==> config.mk <==
export PLATFORM = asap7
export DESIGN_NAME = three_bit_divider
export DESIGN_NICKNAME = d
export VERILOG_FILES = /design/src/rtl/three_bit_divider.sv
export SDC_FILE = /design/constraint.sdc
export NUM_CORES = 1
export LEC_CHECK = 0
export BUFFER_PORTS_ARGS = -buffer_cell BUFx2_ASAP7_75t_R
export CORE_MARGIN = 1.5
export CORE_UTILIZATION = 37
export CORNER = TC
export DETAILED_ROUTE_END_ITERATION = 10
export SLEW_MARGIN = 20
export SYNTH_ARGS = -nofsm -noshare
export SYNTH_HDL_FRONTEND = slang
export SYNTH_SLANG_ARGS = --single-unit
==> constraint.sdc <==
# times in ps, capacitances in fF
create_clock -name clk_i -period 353 [get_ports clk_i]
set_clock_uncertainty 20 [all_clocks]
set_input_delay 17.65 -clock clk_i [delete_from_list [all_inputs] [get_ports clk_i]]
set_output_delay 17.65 -clock clk_i [all_outputs]
set_load 1 [all_outputs]
==> src/rtl/three_bit_divider.sv <==
// Sequential 6-bit by 3-bit unsigned restoring divider.
// One quotient bit per cycle, MSB first; a zero divisor short-circuits straight to the result.
module three_bit_divider (
  input  logic       clk_i,
  input  logic       rst_ni,
  input  logic       start_i,
  input  logic [5:0] dividend_i,
  input  logic [2:0] divisor_i,
  output logic       busy_o,
  output logic       done_o,
  output logic [5:0] quotient_o,
  output logic [2:0] remainder_o,
  output logic       div_by_zero_o
);

  typedef enum logic [1:0] {StIdle, StCalc, StDone} state_e;

  state_e     state_q, state_d;
  logic [2:0] cnt_q, cnt_d;
  logic [3:0] prem_q, prem_d;
  logic [5:0] dvd_q, dvd_d;
  logic [2:0] dvs_q, dvs_d;
  logic [5:0] qacc_q, qacc_d;
  logic [5:0] quot_q, quot_d;
  logic [2:0] rem_q, rem_d;
  logic       dbz_q, dbz_d;
  logic       done_q, done_d;
  logic       busy_q, busy_d;

  logic [3:0] shifted;
  logic [3:0] step_rem;
  logic       qbit;

  // One restoring step: bring in the next dividend bit, subtract if it fits.
  always_comb begin
    shifted  = {prem_q[2:0], dvd_q[5]};
    qbit     = (shifted >= {1'b0, dvs_q});
    step_rem = qbit ? (shifted - {1'b0, dvs_q}) : shifted;
  end

  always_comb begin
    state_d = state_q;
    cnt_d   = cnt_q;
    prem_d  = prem_q;
    dvd_d   = dvd_q;
    dvs_d   = dvs_q;
    qacc_d  = qacc_q;
    quot_d  = quot_q;
    rem_d   = rem_q;
    dbz_d   = dbz_q;
    done_d  = 1'b0;
    busy_d  = 1'b0;
    unique case (state_q)
      StIdle: begin
        if (start_i) begin
          dvd_d = dividend_i;
          dvs_d = divisor_i;
          if (divisor_i == 3'd0) begin
            state_d = StDone;
            quot_d  = 6'b111111;
            rem_d   = 3'd0;
            dbz_d   = 1'b1;
            done_d  = 1'b1;
          end else begin
            state_d = StCalc;
            cnt_d   = 3'd0;
            prem_d  = 4'd0;
            qacc_d  = 6'd0;
            busy_d  = 1'b1;
          end
        end
      end
      StCalc: begin
        prem_d = step_rem;
        qacc_d = {qacc_q[4:0], qbit};
        dvd_d  = {dvd_q[4:0], 1'b0};
        cnt_d  = cnt_q + 3'd1;
        if (cnt_q == 3'd5) begin
          state_d = StDone;
          quot_d  = {qacc_q[4:0], qbit};
          rem_d   = step_rem[2:0];
          dbz_d   = 1'b0;
          done_d  = 1'b1;
        end else begin
          busy_d = 1'b1;
        end
      end
      StDone:  state_d = StIdle;
      default: state_d = StIdle;
    endcase
  end

  always_ff @(posedge clk_i) begin
    if (!rst_ni) begin
      state_q <= StIdle;
      cnt_q   <= 3'd0;
      prem_q  <= 4'd0;
      dvd_q   <= 6'd0;
      dvs_q   <= 3'd0;
      qacc_q  <= 6'd0;
      quot_q  <= 6'd0;
      rem_q   <= 3'd0;
      dbz_q   <= 1'b0;
      done_q  <= 1'b0;
      busy_q  <= 1'b0;
    end else begin
      state_q <= state_d;
      cnt_q   <= cnt_d;
      prem_q  <= prem_d;
      dvd_q   <= dvd_d;
      dvs_q   <= dvs_d;
      qacc_q  <= qacc_d;
      quot_q  <= quot_d;
      rem_q   <= rem_d;
      dbz_q   <= dbz_d;
      done_q  <= done_d;
      busy_q  <= busy_d;
    end
  end

  assign busy_o        = busy_q;
  assign done_o        = done_q;
  assign quotient_o    = quot_q;
  assign remainder_o   = rem_q;
  assign div_by_zero_o = dbz_q;

endmodule

## Yosys cells after proc, flatten, opt, wreduce, memory -nomap -nowiden

Index checks and enable logic that the tools add are counted.

| storage, ports and cells | value |
|---|---|
| output and inout port bits | 12 |
| bits of input ports | 12 |
| logic and storage cells | 64 |
| register bits | 34 |

| cells by class | value |
|---|---|
| muxes and demuxes | 36 |
| equal/unequal tests | 6 |
| $add $sub $neg | 2 |
| $lt $le $gt $ge | 1 |
| reductions and logical operators | 8 |

Operators by type and width:

| kind | number |
|---|---|
| 3-bit 2-to-1 mux | 8 |
| 6-bit 2-to-1 mux | 4 |
| 6-bit one-hot mux with 2 select lines | 2 |
| 3-bit one-hot mux with 2 select lines | 3 |
| 5-bit 2-to-1 mux | 2 |
| 5-bit one-hot mux with 2 select lines | 1 |
| 1-bit 2-to-1 mux | 9 |
| 2-bit != test, second input constant | 4 |
| 2-bit 2-to-1 mux | 3 |
| 1-bit one-hot mux with 2 select lines | 3 |
| 2-bit AND reduction | 3 |
| 4-bit by 3-bit >= comparator with 1-bit output | 1 |
| 2-bit one-hot mux with 2 select lines | 1 |
| 4-bit AND reduction | 1 |
| 3-bit by 1-bit adder with 3-bit output, second input constant | 1 |
| 3-bit == test, second input constant | 1 |
| 3-bit logical NOT | 1 |
| 3-bit AND reduction | 1 |
| 3-bit subtractor | 1 |
| 2-bit by 1-bit == test with 1-bit output, second input constant | 1 |
| 2-bit logical NOT | 1 |
| 2-bit nonzero test | 1 |

## Depth between registers and ports, before layout

Gate-level depths: netlist (run 1).

| depth | value |
|---|---|
| depth in word-level cells | 4 |
| depth in mapped cells | 8 |
| depth with buffers taken out | 8 |

## Worst setup path before layout (run 1)

OpenSTA, ideal clock, no wires.

| timing | value |
|---|---|
| path kind | reg2reg |
| from | reg dvd_q[5] |
| to | reg prem_q[0] |
| stages on the path, launching flop included | 9 |
| path slack | 35.6 ps |
| path buffers | 0 |
| library setup time | 20.4 ps |
| required time | 312.6 ps |
| arrival time | 277.0 ps |
| period minus slack after synthesis | 317.4 ps |
| path through | DFFHQNx1 INVx1 OR2x2 FAx1 AND3x1 AO31x2 NOR2x1 XNOR2x2 AO32x1 |

| between the ends | value |
|---|---|
| cells in the longest elaborated chain, start to end | 3 |
| elaborated cells on any way between the ends | 4 |
| those cells by class | add/sub (1); order compare (1); mux (2) |

Ends and longest elaborated chain:

| item | line | source |
|---|---|---|
| from (decl) | 21 | `logic [5:0] dvd_q, dvd_d;` |
| from (signal assigned) | 110 | `dvd_q <= dvd_d;` |
| 4-bit by 3-bit >= comparator with 1-bit output or 3-bit subtractor (tied branches) | 37, 38 |  |
| 3-bit 2-to-1 mux * | 38 | `step_rem = qbit ? (shifted - {1'b0, dvs_q}) : shifted;` |
| 3-bit one-hot mux with 2 select lines * | 53 | `unique case (state_q)` |
| to (signal assigned) | 109 | `prem_q <= prem_d;` |
| to (decl) | 20 | `logic [3:0] prem_q, prem_d;` |

Mark *: on every way between the ends. The rest lies on a longest branch, timed or not.
A chain may end at the register's enable or synchronous reset.

## Worst setup path in the final report (run 1)

Ends and elaborated chain as after synthesis.

==> impl_metrics.json, run 1 <==
{
  "synth_xor_area_frac": 0.0141,
  "final.setup.worst_slack_ps": 26.6,
  "layout-drive-gt1-share": 0.419,
  "syn-cell-area_um2": 22.7,
  "dp_slack_ps": 25.4,
  "root_buffer": "BUFx2",
  "async_reset_ff_frac": 0,
  "yosys.area_share.simple": 0.223,
  "hold_viol": 0,
  "cts_resized": 0,
  "synth_comb_area_leader": "compound AO/OA/AOI/OAI gates",
  "drt-initial-drc-count": 34,
  "final_max_slew_viol_count": 0,
  "placed_cells": 251,
  "ys.flop_type": "DFFHQNx1",
  "syn_to_final_growth_pct": 20.4,
  "r2r-start": "dvd_q[5]",
  "hpwl_um": 289,
  "synth_top_area_cell": "DFFHQNx1",
  "ant_nets": 0,
  "ys_ff_latch": 34,
  "cellLeakagePower_nw": 23.9,
  "start_util": 0.386,
  "vias_per_cell": 6.03,
  "grt_pass1_vias": 1487,
  "critPathLaunchType": "flop",
  "busiest_layer": "M2",
  "grt_usage": 0.0433,
  "wl_per_cell_um": 1.50,
  "tns_ps": 0,
  "portBuffers": 23,
  "m4_usage": 0.0196,
  "clk_pin_slew_ps": 30,
  "die_area_um2": 117,
  "vias": 1634,
  "synth-seq-area-share": 0.436,
  "gr-total-overflow": 0,
  "wl_um": 406,
  "cts.sinks": 34,
  "cts_tree": "built",
  "place_congestion": 0.483,
  "powerDensity_mw_per_mm2": 8950,
  "syn_area_per_cell_um2": 0.128,
  "fp.dieW_um": 10.8,
  "nets": 228,
  "outcome": "completed",
  "layout_min_cycle_time_ps": 326,
  "yosysTopAreaCellShare": 0.436,
  "hp-class": "input port to flop",
  "m3_usage": 0.0783,
  "final_common_cell": "BUFx2",
  "die_height_um": 10.8,
  "cts_setup_buffers": 0,
  "design_area_um2": 27.4,
  "cp.required_ps": 373,
  "worstSetupPathType": "flop to flop",
  "route.detailed.drc": 0,
  "final_cells": 271,
  "ys.warnings.count": 1,
  "arrival_ps": 346,
  "antenna_cells": 0,
  "post-route-period-util": 0.925,
  "cts_buffers": 5,
  "clockBufferDepth": 2,
  "rows": 28,
  "crit_fanout": 5,
  "worst_skew_pair.late_latency_ps": 52,
  "yosys.cell_types.count": 26,
  "tightest_slew_ps": 105,
  "synthAdderAreaFrac": 0.00899,
  "synth.area.top_cells": "DFFHQNx1 (44%), OA211x2 (7.7%), INVx1 (5.4%), AND2x2 (4.6%), AND3x1 (4.6%)",
  "setup_viol": 0,
  "drtPass1Iterations": 2,
  "grt_first_pass_wirelength_um": 678,
  "cts.htree.levels": 2,
  "core_area_um2": 58.8,
  "postCtsHoldBufs": 13,
  "synth.net_count": 190,
  "place_area_um2": 25.6,
  "slew-limit-headroom": 0.672,
  "timing.fmax_mhz": 3060,
  "syn_inst": 177,
  "io_pins": 24,
  "synth-compound-area-share": 0.231,
  "crit_start": "dvd_q[5]",
  "ir_drop_v": 0.00179,
  "grt_setup_unrepaired": "false",
  "n_fill_cell": 318,
  "layout_common_cells": "BUFx2 (41), DFFHQNx1 (34), INVx1 (28)",
  "grt_use_m2": 0.0980,
  "cap_violations": 0,
  "endpoint_kind": "flop",
  "grt_max_degree": 36,
  "hp-start": "rst_ni"
}
-- cell families after synthesis --
family | count (synthesis)
simple gates | 56
compound gates | 47
buf+inv | 37
flops | 34
xor+xnor | 2
fa+ha+maj | 1
-- flip-flops by register name, indices dropped and copies added (netlist names), 2 cells and up --
signal	cells
prem_q	3
remainder_o	3
quotient_o	6
state_q	2
dvd_q	6
cnt_q	3
dvs_q	3
qacc_q	5
-- routing by layer --
metal,part of all wire,routed length (µm)
M7,0,0
M6,0,0
M5,0.037,15
M4,0.062,25
M3,0.45,182
M2,0.45,183
-- cell usage after synthesis (7+ instances only) --
| cell | instances |
|---|---|
| BUFx2 | 7 |
| AND3x1 | 12 |
| AO32x1 | 7 |
| NOR2x1 | 7 |
| INVx1 | 28 |
| OR3x1 | 9 |
| AO21x1 | 10 |
| DFFHQNx1 | 34 |
| OA21x2 | 8 |
| NAND2x1 | 9 |
| OA211x2 | 15 |
| AND2x2 | 12 |
-- final timing paths --
path,end,depth (start not counted),slack [ps]
worst min-delay path,cnt_q[2],2,0.5
worst max register to register,prem_q[0],8,27
worst min register to register,remainder_o[0],2,48
worst max-delay path,prem_q[0],8,27
-- area by class of cell --
type                       instances  area (µm²)  share of cell area
clock buffer                       7       0.773              0.0283
inverter                          29        1.30              0.0474
multi-input combinational        106        10.8               0.397
sequential                        34        9.91               0.362
tap                               56        1.63              0.0597
timing repair buffer              39        2.89               0.106
-- stage by stage --
stage / hold WS [ps] / utilization / power, mW
final: 0.472 / 0.465 / 0.245
after global routing: 4.36 / 0.465 / 0.251
after CTS: 1.05 / 0.465 / 0.246
after detailed placement: 35.2 / 0.436 / 0.172
after global placement: 34.9 / 0.436 / 0.172
after floorplan: 6.80 / - / 0.165
-- critical path, cell delays in order (launching register included) --
cell and delay (ps):
DFFHQNx1 66, INVx1 21, OR2x2 29, FAx1 33, AND3x1 33, AO31x2 36
NOR2x1 22, XNOR2x2 33, AO32x1 23
-- power by group --
part / switching, mW / internal, mW
logic: 0.0216 / 0.0218
clock network: 0.0375 / 0.0381
registers: 0.00473 / 0.121
(Power assumes the default switching activity.)
==> run 2: changes to the inputs <==
--- a/config.mk
+++ b/config.mk
@@ -10,6 +10,7 @@
 export CORE_UTILIZATION = 37
 export CORNER = TC
 export DETAILED_ROUTE_END_ITERATION = 10
+export SETUP_SLACK_MARGIN = 30.0
 export SLEW_MARGIN = 20
 export SYNTH_ARGS = -nofsm -noshare
 export SYNTH_HDL_FRONTEND = slang
==> impl_metrics.json, run 2 (synthesized netlist as in run 1, its figures left out) <==
{
  "grt_first_pass_wirelength_um": 681,
  "die_height_um": 10.8,
  "layout_min_cycle_time_ps": 314,
  "cts.htree.levels": 2,
  "layout-drive-gt1-share": 0.424,
  "wl_um": 404,
  "wl_per_cell_um": 1.48,
  "hold_path_depth": 2,
  "final_max_slew_viol_count": 0,
  "layout_common_cells": "BUFx2 (41), DFFHQNx1 (34), INVx1 (28)",
  "crit_chain": "INVx1, OR2x2, FAx1, AND3x1, AO31x2, NOR2x1, XNOR2x2, AO32x1",
  "grt_usage": 0.0434,
  "cellLeakagePower_nw": 24.2,
  "nets": 230,
  "hp-class": "input port to flop",
  "final_common_cell": "BUFx2",
  "worstReg2RegEnd": "prem_q[0]",
  "grt_setup_unrepaired": "false",
  "hpwl_um": 289,
  "clk_pin_slew_ps": 30,
  "powerDensity_mw_per_mm2": 8940,
  "place_area_um2": 25.6,
  "whs_ps": 0.888,
  "post-route-period-util": 0.889,
  "outcome": "completed",
  "cap_violations": 0,
  "root_buffer": "BUFx2",
  "cts_buffers": 5,
  "portBuffers": 23,
  "hold_end": "cnt_q[2]",
  "vias": 1659,
  "worstSetupPathType": "flop to flop",
  "cp.required_ps": 373,
  "r2r-start": "dvd_q[5]",
  "vias_per_cell": 6.08,
  "slowest_stage": "DFFHQNx1",
  "gr-total-overflow": 0,
  "crit_fanout": 5,
  "route.detailed.drc": 0,
  "start_util": 0.386,
  "final_util": 0.468,
  "cts.sinks": 34,
  "core_area_um2": 58.8,
  "endpoint_kind": "flop",
  "syn_to_final_growth_pct": 21.2,
  "arrival_ps": 333,
  "tightest_slew_ps": 106,
  "setup_viol": 0,
  "place_congestion": 0.483,
  "hold_viol": 0,
  "grt_max_degree": 36,
  "rows": 28,
  "dp_slack_ps": 25.4,
  "grt_pass1_vias": 1494,
  "drt-initial-drc-count": 23,
  "io_pins": 24,
  "timing.fmax_mhz": 3190,
  "clockBufferDepth": 2,
  "reg2reg_depth": 8,
  "drtPass1Iterations": 3,
  "hp-start": "rst_ni",
  "tns_ps": 0,
  "critPathLaunchType": "flop",
  "rrSetupSlack_ps": 39,
  "final.setup.worst_slack_ps": 39.1,
  "slowest_delay_ps": 59,
  "slew-limit-headroom": 0.669,
  "antenna_cells": 0,
  "ant_nets": 0,
  "ir_drop_v": 0.00179,
  "design_area_um2": 27.5,
  "die_area_um2": 117,
  "worst_skew_pair.late_latency_ps": 52,
  "fp.dieW_um": 10.8,
  "cts_tree": "built",
  "cts_resized": 0
}
==> run 2: cell count changes in the layout (fill, tap and decap cells not counted), sizes merged <==
cell  delta
BUF      +2
==> run 2: report_power, final <==
part / internal (mW) / switching (mW) / total [mW]
Clock: 0.0381 / 0.0375 / 0.0756
Combinational: 0.0228 / 0.0221 / 0.0449
Sequential: 0.121 / 0.00459 / 0.126
Total: 0.182 / 0.0641 / 0.246
==> run 2: how the worst max path moves through the flow <==
stage | startpoint | to | slack [ps] | cells after the start
finish | dvd_q[5] | prem_q[0] | 39 | 8
global route | dvd_q[5] | prem_q[0] | 30 | 8
CTS | dvd_q[5] | prem_q[0] | 39 | 8
detailed placement | dvd_q[5] | prem_q[0] | 25 | 8
global placement | dvd_q[5] | prem_q[0] | 28 | 8
floorplan | dvd_q[5] | prem_q[0] | 36 | 8
==> run 2: final cells by class <==
type / count / area [µm²]
clock buffers: 7 / 0.773
inverters: 29 / 1.30
multi-input cells: 106 / 10.8
repair buffers: 41 / 3.06
flip-flops and latches: 34 / 9.91
well taps: 56 / 1.63
fillers: 318 / 31.3
==> run 2: timing repair <==
action / CTS / global route
setup buffers: 1 / 1
pin swaps: 0 / 1
endpoints found under the setup margin: 1 / 1
hold buffers: 13 / 0
endpoints found under the hold margin: 9 / 0
==> run 2: metrics by stage <==
stage	instances	total power, mW
finish	273	0.246
global route	273	0.253
CTS	272	0.247
detailed placement	251	0.172
global placement	251	0.172
floorplan	177	0.165
==> run 2: routing by layer <==
| layer | wire length [µm] | up-vias | part of all wire | global-route usage |
|---|---|---|---|---|
| M1 | - | 676 | - | - |
| M2 | 182 | 898 | 0.45 | 0.0980 |
| M3 | 180 | 68 | 0.45 | 0.0791 |
| M4 | 25 | 17 | 0.062 | 0.0196 |
| M5 | 15 | 0 | 0.037 | 0.0161 |
| M6 | 0 | 0 | 0 | 0 |
| M7 | 0 | - | 0 | 0 |
==> run 2: worst max-delay path: cells and delay by family, from the launching register on <==
kind / cells / cell delay (ps)
simple gates: 3 / 82
flops: 1 / 59
compound gates: 2 / 59
xor+xnor: 1 / 33
fa+ha+maj: 1 / 32
buf+inv: 1 / 18
==> run 3: changes to the inputs <==
--- a/config.mk
+++ b/config.mk
@@ -10,6 +10,7 @@
 export CORE_UTILIZATION = 37
 export CORNER = TC
 export DETAILED_ROUTE_END_ITERATION = 10
+export PLACE_DENSITY_LB_ADDON = 0.3
 export SETUP_SLACK_MARGIN = 30.0
 export SLEW_MARGIN = 20
 export SYNTH_ARGS = -nofsm -noshare
==> impl_metrics.json, run 3 (synthesized netlist as in run 1, its figures left out) <==
{
  "outcome": "completed",
  "cts_tree": "built",
  "syn_to_final_growth_pct": 20.7,
  "rrSetupSlack_ps": 40,
  "arrival_ps": 334,
  "setup_viol": 0,
  "final_cells": 273,
  "hold_viol": 0,
  "hp-class": "input port to flop",
  "cap_violations": 0,
  "nets": 229,
  "place_area_um2": 25.6,
  "post-route-period-util": 0.886,
  "slew-limit-headroom": 0.668,
  "cp.required_ps": 374,
  "cts.htree.levels": 2,
  "wl_per_cell_um": 1.47,
  "r2r-start": "dvd_q[5]",
  "slowest_stage": "DFFHQNx1",
  "ir_drop_v": 0.00203,
  "tns_ps": 0,
  "crit_fanout": 5,
  "clockBufferDepth": 2,
  "io_pins": 24,
  "final_common_cell": "BUFx2",
  "root_buffer": "BUFx2",
  "hold_path_depth": 2,
  "reg2reg_depth": 8,
  "grt_first_pass_wirelength_um": 685,
  "die_height_um": 10.8,
  "m4_wirelength_um": 31,
  "grt_pass1_vias": 1467,
  "cellLeakagePower_nw": 24.0,
  "grt_max_degree": 36,
  "ant_nets": 0,
  "cts.sinks": 34,
  "endpoint_kind": "flop",
  "place_congestion": 0.483,
  "rows": 28,
  "grt_setup_unrepaired": "false",
  "antenna_cells": 0,
  "timing.fmax_mhz": 3200,
  "tightest_slew_ps": 106,
  "core_area_um2": 58.8,
  "design_area_um2": 27.4,
  "m2_length_um": 172,
  "grt_usage": 0.0439,
  "layout-drive-gt1-share": 0.424,
  "gr-total-overflow": 0,
  "drtPass1Iterations": 3,
  "wl_um": 401,
  "multi_input_area_um2": 10.8,
  "clk_pin_slew_ps": 32,
  "n_fill_cell": 318,
  "fp.dieW_um": 10.8,
  "start_util": 0.386,
  "hpwl_um": 289,
  "seqCellArea_um2": 9.91,
  "vias_per_cell": 5.75,
  "vias": 1570,
  "worstReg2RegEnd": "prem_q[0]",
  "portBuffers": 23,
  "crit_chain": "INVx1, OR2x2, FAx1, AND3x1, AO31x2, NOR2x1, XNOR2x2, AO32x1",
  "drt-initial-drc-count": 19,
  "critPathLaunchType": "flop",
  "cp.buffers_inverters": 1,
  "layout_min_cycle_time_ps": 313,
  "die_area_um2": 117,
  "hp-start": "rst_ni",
  "powerDensity_mw_per_mm2": 8810,
  "worstSetupPathType": "flop to flop",
  "wl_m3_um": 182,
  "cts_resized": 0,
  "critPathTopFamily": "simple AND/OR/NAND/NOR gates",
  "worst_skew_pair.late_latency_ps": 52,
  "layout_common_cells": "BUFx2 (42), DFFHQNx1 (34), INVx1 (28)",
  "placed_cells": 251,
  "cts_buffers": 5,
  "route.detailed.drc": 0,
  "final_max_slew_viol_count": 0,
  "slowest_delay_ps": 59,
  "hold_end": "prem_q[1]"
}
run 3: how the worst max path moves through the flow:
stage / start / to / depth (start not counted)
global route: dvd_q[5] / prem_q[0] / 8
CTS: dvd_q[5] / prem_q[0] / 8
detailed placement: dvd_q[5] / prem_q[0] / 8
global placement: dvd_q[5] / prem_q[0] / 8
floorplan: dvd_q[5] / prem_q[0] / 8
finish: dvd_q[5] / prem_q[0] / 8
run 3: repair_timing:
action                     CTS  global route
hold endpoints to repair     9             1
setup buffers                1             0
hold buffers                12             1
setup endpoints to repair    1             0
run 3: per-stage QoR:
stage,worst slack [ps],utilization,hold slack [ps],power (mW)
finish,40.1,0.467,3.47,0.242
global route,30.2,0.467,5.12,0.249
CTS,41.2,0.465,0.0145,0.242
detailed placement,25.9,0.436,34.9,0.172
global placement,28.4,0.436,34.8,0.172
floorplan,35.6,-,6.80,0.165
run 3: cell type report:
class / instances / area share
flip-flops and latches: 34 / 0.362
repair buffers: 40 / 0.108
inverters: 29 / 0.0473
well taps: 56 / 0.0595
clock buffers: 8 / 0.0276
multi-input cells: 106 / 0.396
run 3: power by group:
group,internal (mW),switching (mW),leakage [nW]
clock network,0.0341,0.0380,0.853
registers,0.121,0.00464,7.55
logic,0.0221,0.0217,15.5
run 3: layer usage:
layer / vias to the layer above / global-route usage / part of all wire
M7: - / 0 / 0
M6: 0 / 0 / 0
M5: 0 / 0.0158 / 0.035
M4: 18 / 0.0206 / 0.077
M3: 58 / 0.0783 / 0.45
M2: 819 / 0.101 / 0.43
M1: 675 / - / -
